<file path="src/rtl/metronome_pkg.sv">
// Shared metronome types and defaults.
// Used by the sweep and the click stage.
package metronome_pkg;

  localparam int CLK_HZ       = 50_000_000;
  localparam int ACCENT_HALF  = 25_000;
  localparam int NORMAL_HALF  = 50_000;
  localparam int CLICK_CYCLES = 2_500_000;

  typedef logic [2:0] beat_idx_t;

  typedef enum logic {
    IDLE,
    CLICK
  } click_state_t;

  function automatic beat_idx_t idx_inc(
    input beat_idx_t i,
    input int        bpb
  );
    if (int'(i) >= bpb - 1) return '0;
    return i + 3'd1;
  endfunction

endpackage

</file>
<file path="src/rtl/tone_divider.sv">
// Restartable square-wave divider.
// half_m1 is the half-period minus one.
module tone_divider #(
  parameter int HW = 16
) (
  input  logic          clock,
  input  logic          reset,
  input  logic          load,
  input  logic          clear,
  input  logic [HW-1:0] half_m1,
  output logic          wave
);

  logic          run_q,  run_d;
  logic          wave_q, wave_d;
  logic [HW-1:0] cnt_q,  cnt_d;

  always_comb begin
    run_d  = run_q;
    wave_d = wave_q;
    cnt_d  = cnt_q;
    if (load) begin
      run_d  = 1'b1;
      wave_d = 1'b1;
      cnt_d  = '0;
    end else if (clear) begin
      run_d  = 1'b0;
      wave_d = 1'b0;
      cnt_d  = '0;
    end else if (run_q) begin
      if (cnt_q == half_m1) begin
        cnt_d  = '0;
        wave_d = ~wave_q;
      end else begin
        cnt_d = cnt_q + HW'(1);
      end
    end
  end

  always_ff @(posedge clock or negedge reset) begin
    if (!reset) begin
      run_q  <= 1'b0;
      wave_q <= 1'b0;
      cnt_q  <= '0;
    end else begin
      run_q  <= run_d;
      wave_q <= wave_d;
      cnt_q  <= cnt_d;
    end
  end

  assign wave = wave_q;

endmodule

</file>
<file path="src/rtl/beat_click.sv">
// Bar-aware gated click generator.
// Accent tone on beat 0, normal tone otherwise.
module beat_click #(
  parameter int BEATS_PER_BAR = 4,
  parameter int ACCENT_HALF   = metronome_pkg::ACCENT_HALF,
  parameter int NORMAL_HALF   = metronome_pkg::NORMAL_HALF,
  parameter int CLICK_CYCLES  = metronome_pkg::CLICK_CYCLES
) (
  input  logic       clock,
  input  logic       reset,
  input  logic       beat,
  input  logic       enable,
  input  logic       bar_restart,
  output logic       speaker,
  output logic [2:0] beat_index,
  output logic       busy
);

  import metronome_pkg::*;

  localparam int MAXH =
    (ACCENT_HALF > NORMAL_HALF) ? ACCENT_HALF : NORMAL_HALF;
  localparam int HW =
    (MAXH > 1) ? $clog2(MAXH) : 1;
  localparam int DW =
    (CLICK_CYCLES > 1) ? $clog2(CLICK_CYCLES) : 1;

  localparam logic [HW-1:0] ACC_T = HW'(ACCENT_HALF - 1);
  localparam logic [HW-1:0] NOR_T = HW'(NORMAL_HALF - 1);
  localparam logic [DW-1:0] DUR_T = DW'(CLICK_CYCLES - 1);

  click_state_t  state_q, state_d;
  logic [DW-1:0] dur_q,   dur_d;
  logic [HW-1:0] term_q,  term_d;
  beat_idx_t     nidx_q,  nidx_d;
  beat_idx_t     bidx_q,  bidx_d;
  beat_idx_t     take;
  logic          go;
  logic          load;
  logic          clear;

  // A restart in the same cycle as a beat makes that beat the accent.
  assign take = bar_restart ? '0 : nidx_q;
  assign go   = beat && enable;

  always_comb begin
    state_d = state_q;
    dur_d   = dur_q;
    term_d  = term_q;
    nidx_d  = nidx_q;
    bidx_d  = bidx_q;
    load    = 1'b0;
    clear   = 1'b0;
    if (go) begin
      state_d = CLICK;
      dur_d   = '0;
      term_d  = (take == '0) ? ACC_T : NOR_T;
      bidx_d  = take;
      nidx_d  = idx_inc(take, BEATS_PER_BAR);
      load    = 1'b1;
    end else begin
      if (bar_restart) nidx_d = '0;
      case (state_q)
        IDLE: ;
        CLICK: begin
          if (!enable || dur_q == DUR_T) begin
            state_d = IDLE;
            dur_d   = '0;
            clear   = 1'b1;
          end else begin
            dur_d = dur_q + DW'(1);
          end
        end
        default: state_d = IDLE;
      endcase
    end
  end

  always_ff @(posedge clock or negedge reset) begin
    if (!reset) begin
      state_q <= IDLE;
      dur_q   <= '0;
      term_q  <= ACC_T;
      nidx_q  <= '0;
      bidx_q  <= '0;
    end else begin
      state_q <= state_d;
      dur_q   <= dur_d;
      term_q  <= term_d;
      nidx_q  <= nidx_d;
      bidx_q  <= bidx_d;
    end
  end

  tone_divider #(
    .HW(HW)
  ) u_tone (
    .clock  (clock),
    .reset  (reset),
    .load   (load),
    .clear  (clear),
    .half_m1(term_q),
    .wave   (speaker)
  );

  assign busy       = (state_q == CLICK);
  assign beat_index = bidx_q;

endmodule

</file>
<file path="config.mk">
export PLATFORM = ihp-sg13g2
export DESIGN_NAME = beat_click
export DESIGN_NICKNAME = d
export VERILOG_FILES = /design/src/rtl/metronome_pkg.sv /design/src/rtl/tone_divider.sv /design/src/rtl/beat_click.sv
export SDC_FILE = /design/constraint.sdc
export NUM_CORES = 1
export LEC_CHECK = 0
export BUFFER_PORTS_ARGS = -buffer_cell sg13g2_buf_2
export CAP_MARGIN = 20
export CORE_MARGIN = 24
export CORE_UTILIZATION = 42
export DETAILED_ROUTE_END_ITERATION = 12
export PLACE_DENSITY = 0.68
export SKIP_LAST_GASP = 1
export SLEW_MARGIN = 25
export SYNTH_ARGS = -nofsm -noshare
export SYNTH_HDL_FRONTEND = slang
export SYNTH_SLANG_ARGS = --single-unit
</file>
<file path="constraint.sdc">
create_clock -name clock -period 1.6 [get_ports clock]
set_input_delay 0.16 -clock clock [delete_from_list [all_inputs] [get_ports clock]]
set_output_delay 0.16 -clock clock [all_outputs]
set_load 0.05 [all_outputs]
</file>
-- Word-level counts from Yosys, hierarchy flattened
Cells that the tools add are included.
Widths: inputs -> output; s select.
- bits of input ports: 5
- register bits: 63
- logic and storage cells: 51
- output and inout port bits: 5
- $add $sub $neg: 3
- eq/ne operators: 2
- $lt $le $gt $ge: 1
- reductions and logical operators: 9
- mux-type cells: 27
- bitwise operators: 1
- operators with widths (kind ; count):
    $mux 16 ; 5
    $mux 22 ; 3
    $add 22x1->22 const B ; 1
    $eq 22x22->1 const B ; 1
    $add 16x1->16 const B ; 1
    $eq 16x16->1 ; 1
    $mux 1 ; 15
    $mux 3 ; 4
    $reduce_bool 3->1 ; 2
    $reduce_bool 2->1 ; 2
    $add 3x1->3 const B ; 1
    $ge 3x2->1 const B ; 1
    $logic_not 3->1 ; 1
    $reduce_and 2->1 ; 1
    $logic_and 1x1->1 ; 1
    $logic_not 1->1 ; 1
    $logic_or 1x1->1 ; 1
    $not 1->1 ; 1

-- Depth between registers and ports, before layout
Gate-level depths: netlist (run 1).
- depth in word-level cells: 7
- depth in mapped cells: 7
- gate-level depth less buffers: 5

-- Cells and area by module
A second synthesis (run 1) with hierarchy kept.
- cell total of the unflattened synthesis: 352
- area total of the unflattened synthesis: 5484.7 um2
- modules (own cells, without submodules) (module ; area an instance (um2) ; seq. area each (um2) ; instances ; cells an instance):
    beat_click ; 3528.8 ; 1518.7 ; 1 ; 235
    tone_divider ; 1955.9 ; 881.8 ; 1 ; 117

-- Worst setup path after synthesis (run 1)
No wires, ideal clock.
- path type: register to register
- from: register state_q, in the netlist busy
- to: register dur_q[18]
- cell stages (with the launch flop): 7
- path slack: 324 ps
- clock period less this slack: 1276 ps
- library setup time: 119 ps
- data required time: 1481 ps
- arrival time: 1156 ps
- buffers on the path: 1
- cell sequence: dfrbpq_1 > buf_1 > a21o_1 > nand4_1 > nor4_1 > xnor2_1 > nor2_1
- word-level cells in the longest chain between the ends: 1
- ends and longest elaborated chain (item ; RTL line ; RTL):
    from (decl) ; beat_click.sv:32 ; click_state_t state_q, state_d;
    from (signal assigned) ; beat_click.sv:87 ; state_q <= state_d;
    $reduce_bool 2->1 (no source line) ; n/a ;
    to (signal assigned) ; beat_click.sv:88 ; dur_q <= dur_d;
    to (decl) ; beat_click.sv:33 ; logic [DW-1:0] dur_q, dur_d;
No other way between the ends.
A chain may end at the register's enable or synchronous reset.

-- Worst setup path in the final report (run 1)
- from: register u_tone.run_q
- to: register u_tone.cnt_q[15]
- word-level cells in the longest chain between the ends: 1
- ends and longest elaborated chain (item ; RTL line ; RTL):
    from (decl) ; tone_divider.sv:14 ; logic run_q, run_d;
    from (signal assigned) ; tone_divider.sv:46 ; run_q <= run_d;
    $reduce_bool 3->1 (no source line) ; n/a ;
    to (signal assigned) ; tone_divider.sv:48 ; cnt_q <= cnt_d;
    to (decl) ; tone_divider.sv:16 ; logic [HW-1:0] cnt_q, cnt_d;
No other way between the ends.

==> impl_metrics.ini, run 1 <==
[worst_setup_path]
critPathKind = reg -> reg
reg2reg_from = u_tone.run_q$_DFFE_PN0P_
crit_path_end_kind = flip-flop
cp_cell_sequence = nand4_1 > nor4_2 > nand4_1 > xor2_1 > nor2_2
cp-start-kind = flip-flop
arrival_ns = 1.48
crit_fanout = 5
critical_path.startpoint = u_tone.run_q$_DFFE_PN0P_
cp.required_ns = 1.72
critPathSlowestCell = nand4_1
path_common_cell = nand4_1
cpPeakStageDelay_ns = 0.32

[job]
maxCapViolCount = 0

[cells_and_area]
nets = 303
syn2layout_area_growth_pct = 6.67
layout_commonest_cell = dfrbpq_1
final_cell_mix = dfrbpq_1 (49), nor2_1 (43), nand2_1 (23), xor2_1 (21), buf_1 (18)
stdcell_area_sq_mm = 0.00487
diodes = 0
stdcell_count = 303
layout-drive-gt1-share_pct = 7.59

[cts]
cts-resized-gates = 0
h-tree-depth = 3
cts_buffers = 9
cts_hold_buf = 0
ctsLongestPathBuffers = 2
root_buffer = buf_4
clk_latency_ns = 0.24
postCtsSetupBuffers = 0
cts_sinks = 49
cts_tree = built
clkTransAtPathRegs_ns = 0.05

[placed_design]
portBuffers = 9
place_area_sq_mm = 0.00470
routabilityCongestion = 0.453
dp.cells = 287
dpl.hpwl_mm = 5.15

[route]
drc = 0
wl_per_cell_um = 23.4
ant_nets = 0
vias = 1901
vias_per_cell = 6.27
first_pass_iters = 4
drt_iter0_drc = 126
wl_mm = 7.10

[logic_synthesis]
synth_compound_area_share_pct = 6.63
syn_nets = 273
synth_simple_gate_area_share_pct = 27.8
yosys_warnings = 1
synth_xor_area_share_pct = 10.2
syn_avg_cell_area_sq_um = 17.0
ys_seq_elements = 49
synth.distinct_cells = 31
synth_comb_area_leader = simple AND/OR/NAND/NOR gates
yosysSeqAreaShare_pct = 52.6
synth_mux_area_share_pct = 0.397
syn_inst = 268
synth_ff_type = dfrbpq_1
syn_area_sq_mm = 0.00457

[sta]
fmax_ghz = 0.736
maxSlewViolCount = 0
setup_viol = 0
slew_headroom_pct = 87.1
drv_fanout = 0
fin_crit_ns = 1.36
worst_pin_slew_ns = 0.324
fin_skew_ns = 0.00608
grt_setup_unrepaired = false
hold_viol = 0
whs_ns = 0.0838
post-route-period-util_pct = 84.9
setup_tns_ns = 0

[power]
p_leak_nw = 350
ir_drop_mv = 4.34
powerDensity_mw_per_mm2 = 493
p_total_mw = 2.40

[global_route]
grt_pass1_wl_mm = 11.8
grt_pass1_vias = 2006
grt-ovfl-total = 0
grt_usage_pct = 4.38
antenna_found_initial = 0
grt_max_degree = 9

[floorplan]
pin_count = 10
dieWidth_um = 152
dieArea_sq_mm = 0.0232
start_util_pct = 44.6
die_y_um = 152
taps = 0
core_sq_mm = 0.0102
rows = 26

[worst_hold_path]
min_path_type = in -> reg
min-delay-start = bar_restart

[outcome]
status = finished, final reports clean
-- Yosys cell counts, drive strengths merged (7+ instances only) --
master / instances / area (sq um)
xnor2: 11 / 160
a21oi: 14 / 127
nor2: 44 / 323
o21ai: 10 / 90.7
nand2b: 7 / 63.5
nand3: 15 / 136
buf: 9 / 85.3
nor3: 10 / 98.0
nand4: 11 / 120
xor2: 21 / 305
nor4: 8 / 98.0
nand2: 24 / 178
dfrbpq: 49 / 2400
and2: 8 / 72.6
-- metrics by stage --
stage          utilization (%)  setup WS (ns)
6_report                  47.6          0.242
5_1_grt                   47.6         0.0515
4_1_cts                   47.6          0.219
3_5_place_dp              45.9          0.245
3_3_place_gp              45.9          0.256
2_1_floorplan                -          0.324
-- power breakdown --
group          internal (mW)  switching, mW  total [mW]
Clock                  0.221          0.281       0.502
Combinational         0.0567         0.0936       0.150
Sequential              1.72         0.0334        1.75
-- critical path: cells and delay by family (launching register included) --
| kind | cells | cell delay (ns) |
|---|---|---|
| AND/OR/NAND/NOR | 4 | 0.87 |
| XOR/XNOR | 1 | 0.13 |
| flip-flops | 1 | 0.23 |
-- registers in the layout, indices dropped and copies added, names as in the netlist --
| name | cells |
|---|---|
| beat_index | 3 |
| busy | 1 |
| dur_q | 22 |
| nidx_q | 3 |
| term_q | 2 |
| u_tone.cnt_q | 16 |
| u_tone.run_q | 1 |
| u_tone.wave | 1 |
-- path summary, 6_finish.rpt --
check	slack, ns	cells past startpoint	end
setup / recovery	0.24	5	u_tone.cnt_q[15]$_DFFE_PN0P_
hold / removal	0.08	2	nidx_q[1]$_DFF_PN0_
setup reg to reg	0.24	5	u_tone.cnt_q[15]$_DFFE_PN0P_
hold reg to reg	0.29	2	beat_index[1]$_DFFE_PN0P_
max in group asynchronous	1.01	3	nidx_q[0]$_DFF_PN0_
min in group asynchronous	0.15	1	u_tone.cnt_q[5]$_DFFE_PN0P_
-- cell type report --
class	instances	area, sq um
Clock buffer	9	131
Sequential cell	49	2400
Timing Repair Buffer	28	221
Fill cell	614	5370
Inverter	5	27.2
Multi-Input combinational cell	205	2050
Clock inverter	7	38.1
-- cell families (layout without fill, tap and decap cells) --
family	after synthesis	after routing
AO/OA/AOI/OAI	31	31
XOR/XNOR	32	32
buffers and inverters	14	49
flip-flops	49	49
multiplexers	1	1
AND/OR/NAND/NOR	141	141
-- metal layers --
metal	vias to the layer above	GRT usage, %	wire length [um]
Metal2	855	10.9	3760
Metal5	-	0	0
Metal1	1026	-	-
Metal4	0	0	161
Metal3	20	7.05	3180
Note: power is estimated with default switching activity, not from simulation.
==> run 2: changes to the inputs <==
==> constraint.sdc (replaced) <==
create_clock -name clock -period 1.3 [get_ports clock]
set_input_delay 0.13 -clock clock [delete_from_list [all_inputs] [get_ports clock]]
set_output_delay 0.13 -clock clock [all_outputs]
set_load 0.05 [all_outputs]
==> impl_metrics.ini, run 2 (synthesis results as in run 1) <==
[outcome]
status = finished, final reports clean

[placed_design]
place_area_sq_mm = 0.00487
dp.cells = 304
routabilityCongestion = 0.453
portBuffers = 9
dpl.hpwl_mm = 5.37

[floorplan]
dieArea_sq_mm = 0.0232
core_sq_mm = 0.0102
start_util_pct = 44.6
rows = 26
pin_count = 10
dieWidth_um = 152
taps = 0
die_y_um = 152

[global_route]
grt-ovfl-total = 0
grt_usage_pct = 4.43
grt_pass1_wl_mm = 12.0
grt_max_degree = 9
use_metal2_pct = 11.6
grt_util_metal4_pct = 0
busiest_layer = Metal2
antenna_found_initial = 0
gr-usage-metal3_pct = 6.66
grt_pass1_vias = 1968

[cells_and_area]
fillers = 603
reg.largest.list = dur_q (22), u_tone.cnt_q (16)
layout_commonest_cell = dfrbpq_1
diodes = 0
largest_register_ffs = 22
final_cell_mix = dfrbpq_1 (48), nor2_1 (43), buf_1 (37), nand2_1 (23), xor2_1 (21)
largest_register = dur_q
seq_area_sq_mm = 0.00240
stdcell_area_sq_mm = 0.00510
syn2layout_area_growth_pct = 11.8
nets = 325
multi_input_area_sq_mm = 0.00208
layout-drive-gt1-share_pct = 8.92
stdcell_count = 325

[worst_hold_path]
min_path_type = in -> reg

[sta]
setup_viol = 0
fin_crit_ns = 1.22
post-route-period-util_pct = 93.5
fmax_ghz = 0.822
hold_viol = 0
setup_tns_ns = 0
fin_skew_ns = 0.00440
drv_fanout = 0
maxSlewViolCount = 0
worst_pin_slew_ns = 0.230
whs_ns = 0.0479
slew_headroom_pct = 90.8

[worst_setup_path]
critPathSlowestCell = or4_1
cpPeakStageDelay_ns = 0.23
crit_family = simple AND/OR/NAND/NOR gates
worst-path-buf-inv = 2
arrival_ns = 1.34
crit_path_end_kind = flip-flop
crit_fanout = 7
critPathKind = reg -> reg
cp-start-kind = flip-flop
cp.required_ns = 1.42
cp_cell_sequence = or4_1 > nor4_2 > nand4_1 > buf_1 > nand2_2 > buf_8 > nor2_1

[job]
maxCapViolCount = 0

[route]
drt_iter0_drc = 138
vias = 1922
first_pass_iters = 4
drc = 0
vias_per_cell = 5.91
ant_nets = 0
wl_mm = 7.25
wl_per_cell_um = 22.3

[power]
p_leak_nw = 339
powerDensity_mw_per_mm2 = 583
ir_drop_mv = 4.19
p_total_mw = 2.97

[cts]
cts_sinks = 49
clk_latency_ns = 0.24
clkTransAtPathRegs_ns = 0.05
root_buffer = buf_4
ctsLongestPathBuffers = 2
cts_tree = built
cts_hold_buf = 0
cts_buffers = 9
h-tree-depth = 3
==> run 2: cell count changes in the layout (fill, tap and decap cells not counted), sizes merged <==
cell | previous run | this run
buf | 37 | 59
==> run 2: area by class of cell <==
cell class	instances	area share (%)
clock buffer	9	2.56
clock inverter	7	0.747
inverter	5	0.533
multi-input combinational	205	40.7
sequential	49	47.1
timing repair buffer	50	8.43
==> run 2: path summary, 6_finish.rpt <==
kind / from / end / slack [ns] / cells after the start
hold / removal: bar_restart / nidx_q[1]$_DFF_PN0_ / 0.05 / 2
setup reg to reg: dur_q[19]$_DFFE_PN0P_ / dur_q[19]$_DFFE_PN0P_ / 0.08 / 7
hold reg to reg: beat_index[1]$_DFFE_PN0P_ / beat_index[1]$_DFFE_PN0P_ / 0.29 / 2
setup / recovery: dur_q[19]$_DFFE_PN0P_ / dur_q[19]$_DFFE_PN0P_ / 0.08 / 7
min in group asynchronous: reset / dur_q[11]$_DFFE_PN0P_ / 0.16 / 1
max in group asynchronous: reset / u_tone.cnt_q[5]$_DFFE_PN0P_ / 0.77 / 3
==> run 2: power by group <==
part           internal, mW  switching (mW)
Combinational        0.0872           0.124
Clock                 0.271           0.337
Sequential             2.11          0.0398
==> run 2: metrics by stage <==
stage	setup slack, ns	util [%]
4_1_cts	0.00211	49.3
2_1_floorplan	0.0242	-
5_1_grt	-0.00273	49.9
6_report	0.0841	49.9
3_3_place_gp	0.0387	47.6
3_5_place_dp	0.0302	47.6
==> run 2: what timing repair did <==
action	CTS	global route
setup buffers	0	5
gates resized for setup	0	4
pin swaps	1	5
endpoints found under the setup margin	1	16
endpoints found under the hold margin	0	0
gates cloned	0	0
==> run 2: routing by layer <==
metal | part of all wire [%] | vias up | wire (um)
Metal1 | - | 1068 | -
Metal5 | 0 | - | 0
Metal4 | 1.2 | 0 | 84
Metal3 | 42 | 20 | 3020
Metal2 | 57 | 834 | 4140
==> run 3: changes to the inputs <==
--- a/config.mk
+++ b/config.mk
@@ -10,6 +10,7 @@
 export CORE_MARGIN = 24
 export CORE_UTILIZATION = 42
 export DETAILED_ROUTE_END_ITERATION = 12
+export GPL_TIMING_DRIVEN = 0
 export PLACE_DENSITY = 0.68
 export SKIP_LAST_GASP = 1
 export SLEW_MARGIN = 25
==> impl_metrics.ini, run 3 (synthesis results as in run 1) <==
[outcome]
status = finished, final reports clean

[power]
p_leak_nw = 332
powerDensity_mw_per_mm2 = 576
swShare_pct = 17.1
combPwrFrac_pct = 7.6
ir_drop_mv = 3.64
power.switching_uw = 511
p_seq_share_pct = 71.9
pwr-share-clk_pct = 20.6
internal_power_mw = 2.49

[worst_setup_path]
critPathKind = reg -> reg
critPathSlowestCell = dfrbpq_1
reg2reg_from = dur_q[5]$_DFFE_PN0P_
cp-start-kind = flip-flop
arrival_ns = 1.31
cp_cell_sequence = nand3_1 > nor3_2 > nand3_1 > buf_4 > or3_1 > a21oi_1
cpPeakStageDelay_ns = 0.26
worstReg2RegEnd = dur_q[15]$_DFFE_PN0P_
reg2reg_depth = 6
crit_fanout = 7
rrSetupSlack_ns = 0.09
crit_path_end_kind = flip-flop
path_common_cell = nand3_1
cp.required_ns = 1.41

[floorplan]
core_sq_mm = 0.0102
dieArea_sq_mm = 0.0232
die_y_um = 152
pin_count = 10
rows = 26
dieWidth_um = 152
start_util_pct = 44.6
taps = 0

[cells_and_area]
largest_register = dur_q
layout-drive-gt1-share_pct = 13.2
layout_commonest_cell = dfrbpq_1
syn2layout_area_growth_pct = 13.9
largest_register_ffs = 22
diodes = 0
reg.largest.list = dur_q (22), u_tone.cnt_q (16)
nets = 326
fillers = 609
stdcell_count = 326
final_cell_mix = dfrbpq_1 (46), nor2_1 (42), buf_1 (28), nand2_1 (23), xor2_1 (21)

[sta]
slew_headroom_pct = 90.0
post-route-period-util_pct = 93.0
layout_setup_ws_ns = 0.0915
setup_viol = 0
hold_viol = 0
fmax_ghz = 0.827
worst_pin_slew_ns = 0.250
maxSlewViolCount = 0
fin_crit_ns = 1.21
drv_fanout = 0
fin_skew_ns = 0.00549

[route]
drt_iter0_drc = 115
ant_nets = 0
first_pass_iters = 4
wl_per_cell_um = 23.0
vias = 2059
drc = 0
vias_per_cell = 6.32
wl_mm = 7.51

[placed_design]
portBuffers = 9
dpl.hpwl_mm = 5.30
dp.cells = 293
routabilityCongestion = 0.453
pre_cts_slack_ns = -0.289

[cts]
clk_latency_ns = 0.23
cts_hold_buf = 0
clkTransAtPathRegs_ns = 0.05
h-tree-depth = 3
root_buffer = buf_4
cts_tree = built
cts_buffers = 9
ctsLongestPathBuffers = 2
cts_sinks = 49

[global_route]
grt_pass1_vias = 2071
grt_max_degree = 9
grt_usage_pct = 4.62
grt-ovfl-total = 0
antenna_found_initial = 0
grt_pass1_wl_mm = 12.5

[worst_hold_path]
hold_path_depth = 2
min-delay-start = bar_restart
min_path_type = in -> reg
hold_end = nidx_q[1]$_DFF_PN0_

[job]
maxCapViolCount = 0
-- run 3: worst max-delay path by stage --
stage | from | depth (start not counted) | endpoint | slack (ns)
2_1_floorplan | busy$_DFF_PN0_ | 6 | dur_q[18]$_DFFE_PN0P_ | 0.02
3_3_place_gp | dur_q[5]$_DFFE_PN0P_ | 5 | dur_q[15]$_DFFE_PN0P_ | -0.10
3_5_place_dp | dur_q[11]$_DFFE_PN0P_ | 9 | dur_q[21]$_DFFE_PN0P_ | -0.29
4_1_cts | dur_q[11]$_DFFE_PN0P_ | 8 | dur_q[21]$_DFFE_PN0P_ | 0.006
5_1_grt | dur_q[5]$_DFFE_PN0P_ | 6 | dur_q[17]$_DFFE_PN0P_ | -0.01
6_report | dur_q[5]$_DFFE_PN0P_ | 6 | dur_q[15]$_DFFE_PN0P_ | 0.09
-- run 3: critical path: cells and delay by family (launching register included) --
kind                   cells  cell delay (ns)
AO/OA/AOI/OAI              1             0.07
buffers and inverters      1             0.11
flip-flops                 1             0.26
AND/OR/NAND/NOR            4             0.63
-- run 3: routing by layer --
layer	track usage (%)	vias to the layer above	wire length [um]
Metal2	12.0	958	4060
Metal3	7.02	24	3300
Metal1	-	1077	-
Metal4	0	0	151
Metal5	0	-	0
-- run 3: final cells by class --
type / count / area [sq um] / area share [%]
clock buffer: 9 / 131 / 2.51
timing repair buffer: 45 / 441 / 8.47
multi-input combinational: 205 / 2080 / 40.0
sequential: 49 / 2410 / 46.2
clock inverter: 7 / 38.1 / 0.732
buffer: 6 / 79.8 / 1.53
inverter: 5 / 27.2 / 0.523
-- run 3: repair_timing --
action / CTS / global route
setup endpoints to repair: 36 / 37
endpoints found under the hold margin: 0 / 0
resized for setup: 18 / 6
setup buffers: 11 / 10
pin swaps: 8 / 8
-- run 3: power by group through the flow --
stage | registers (mW) | logic, mW | clock network, mW
after global placement | 2.18 | 0.184 | 0
after detailed placement | 2.18 | 0.201 | 0
final | 2.15 | 0.226 | 0.617
after global routing | 2.16 | 0.251 | 0.698
after CTS | 2.15 | 0.228 | 0.633
after floorplan | 2.19 | 0.108 | 0
-- run 3: through the flow --
| step | hold WS (ns) | setup TNS, ns | power, mW | utilization (%) | instance area (sq um) |
|---|---|---|---|---|---|
| 2_1_floorplan | 0.186 | 0 | 2.30 | - | 4570 |
| 3_3_place_gp | 0.275 | -0.282 | 2.36 | 45.4 | 4650 |
| 3_5_place_dp | 0.278 | -6.72 | 2.38 | 46.5 | 4760 |
| 4_1_cts | 0.0424 | 0 | 3.01 | 49.9 | 5110 |
| 5_1_grt | 0.0303 | -0.0371 | 3.11 | 50.8 | 5200 |
| 6_report | 0.0520 | 0 | 3.00 | 50.8 | 5200 |
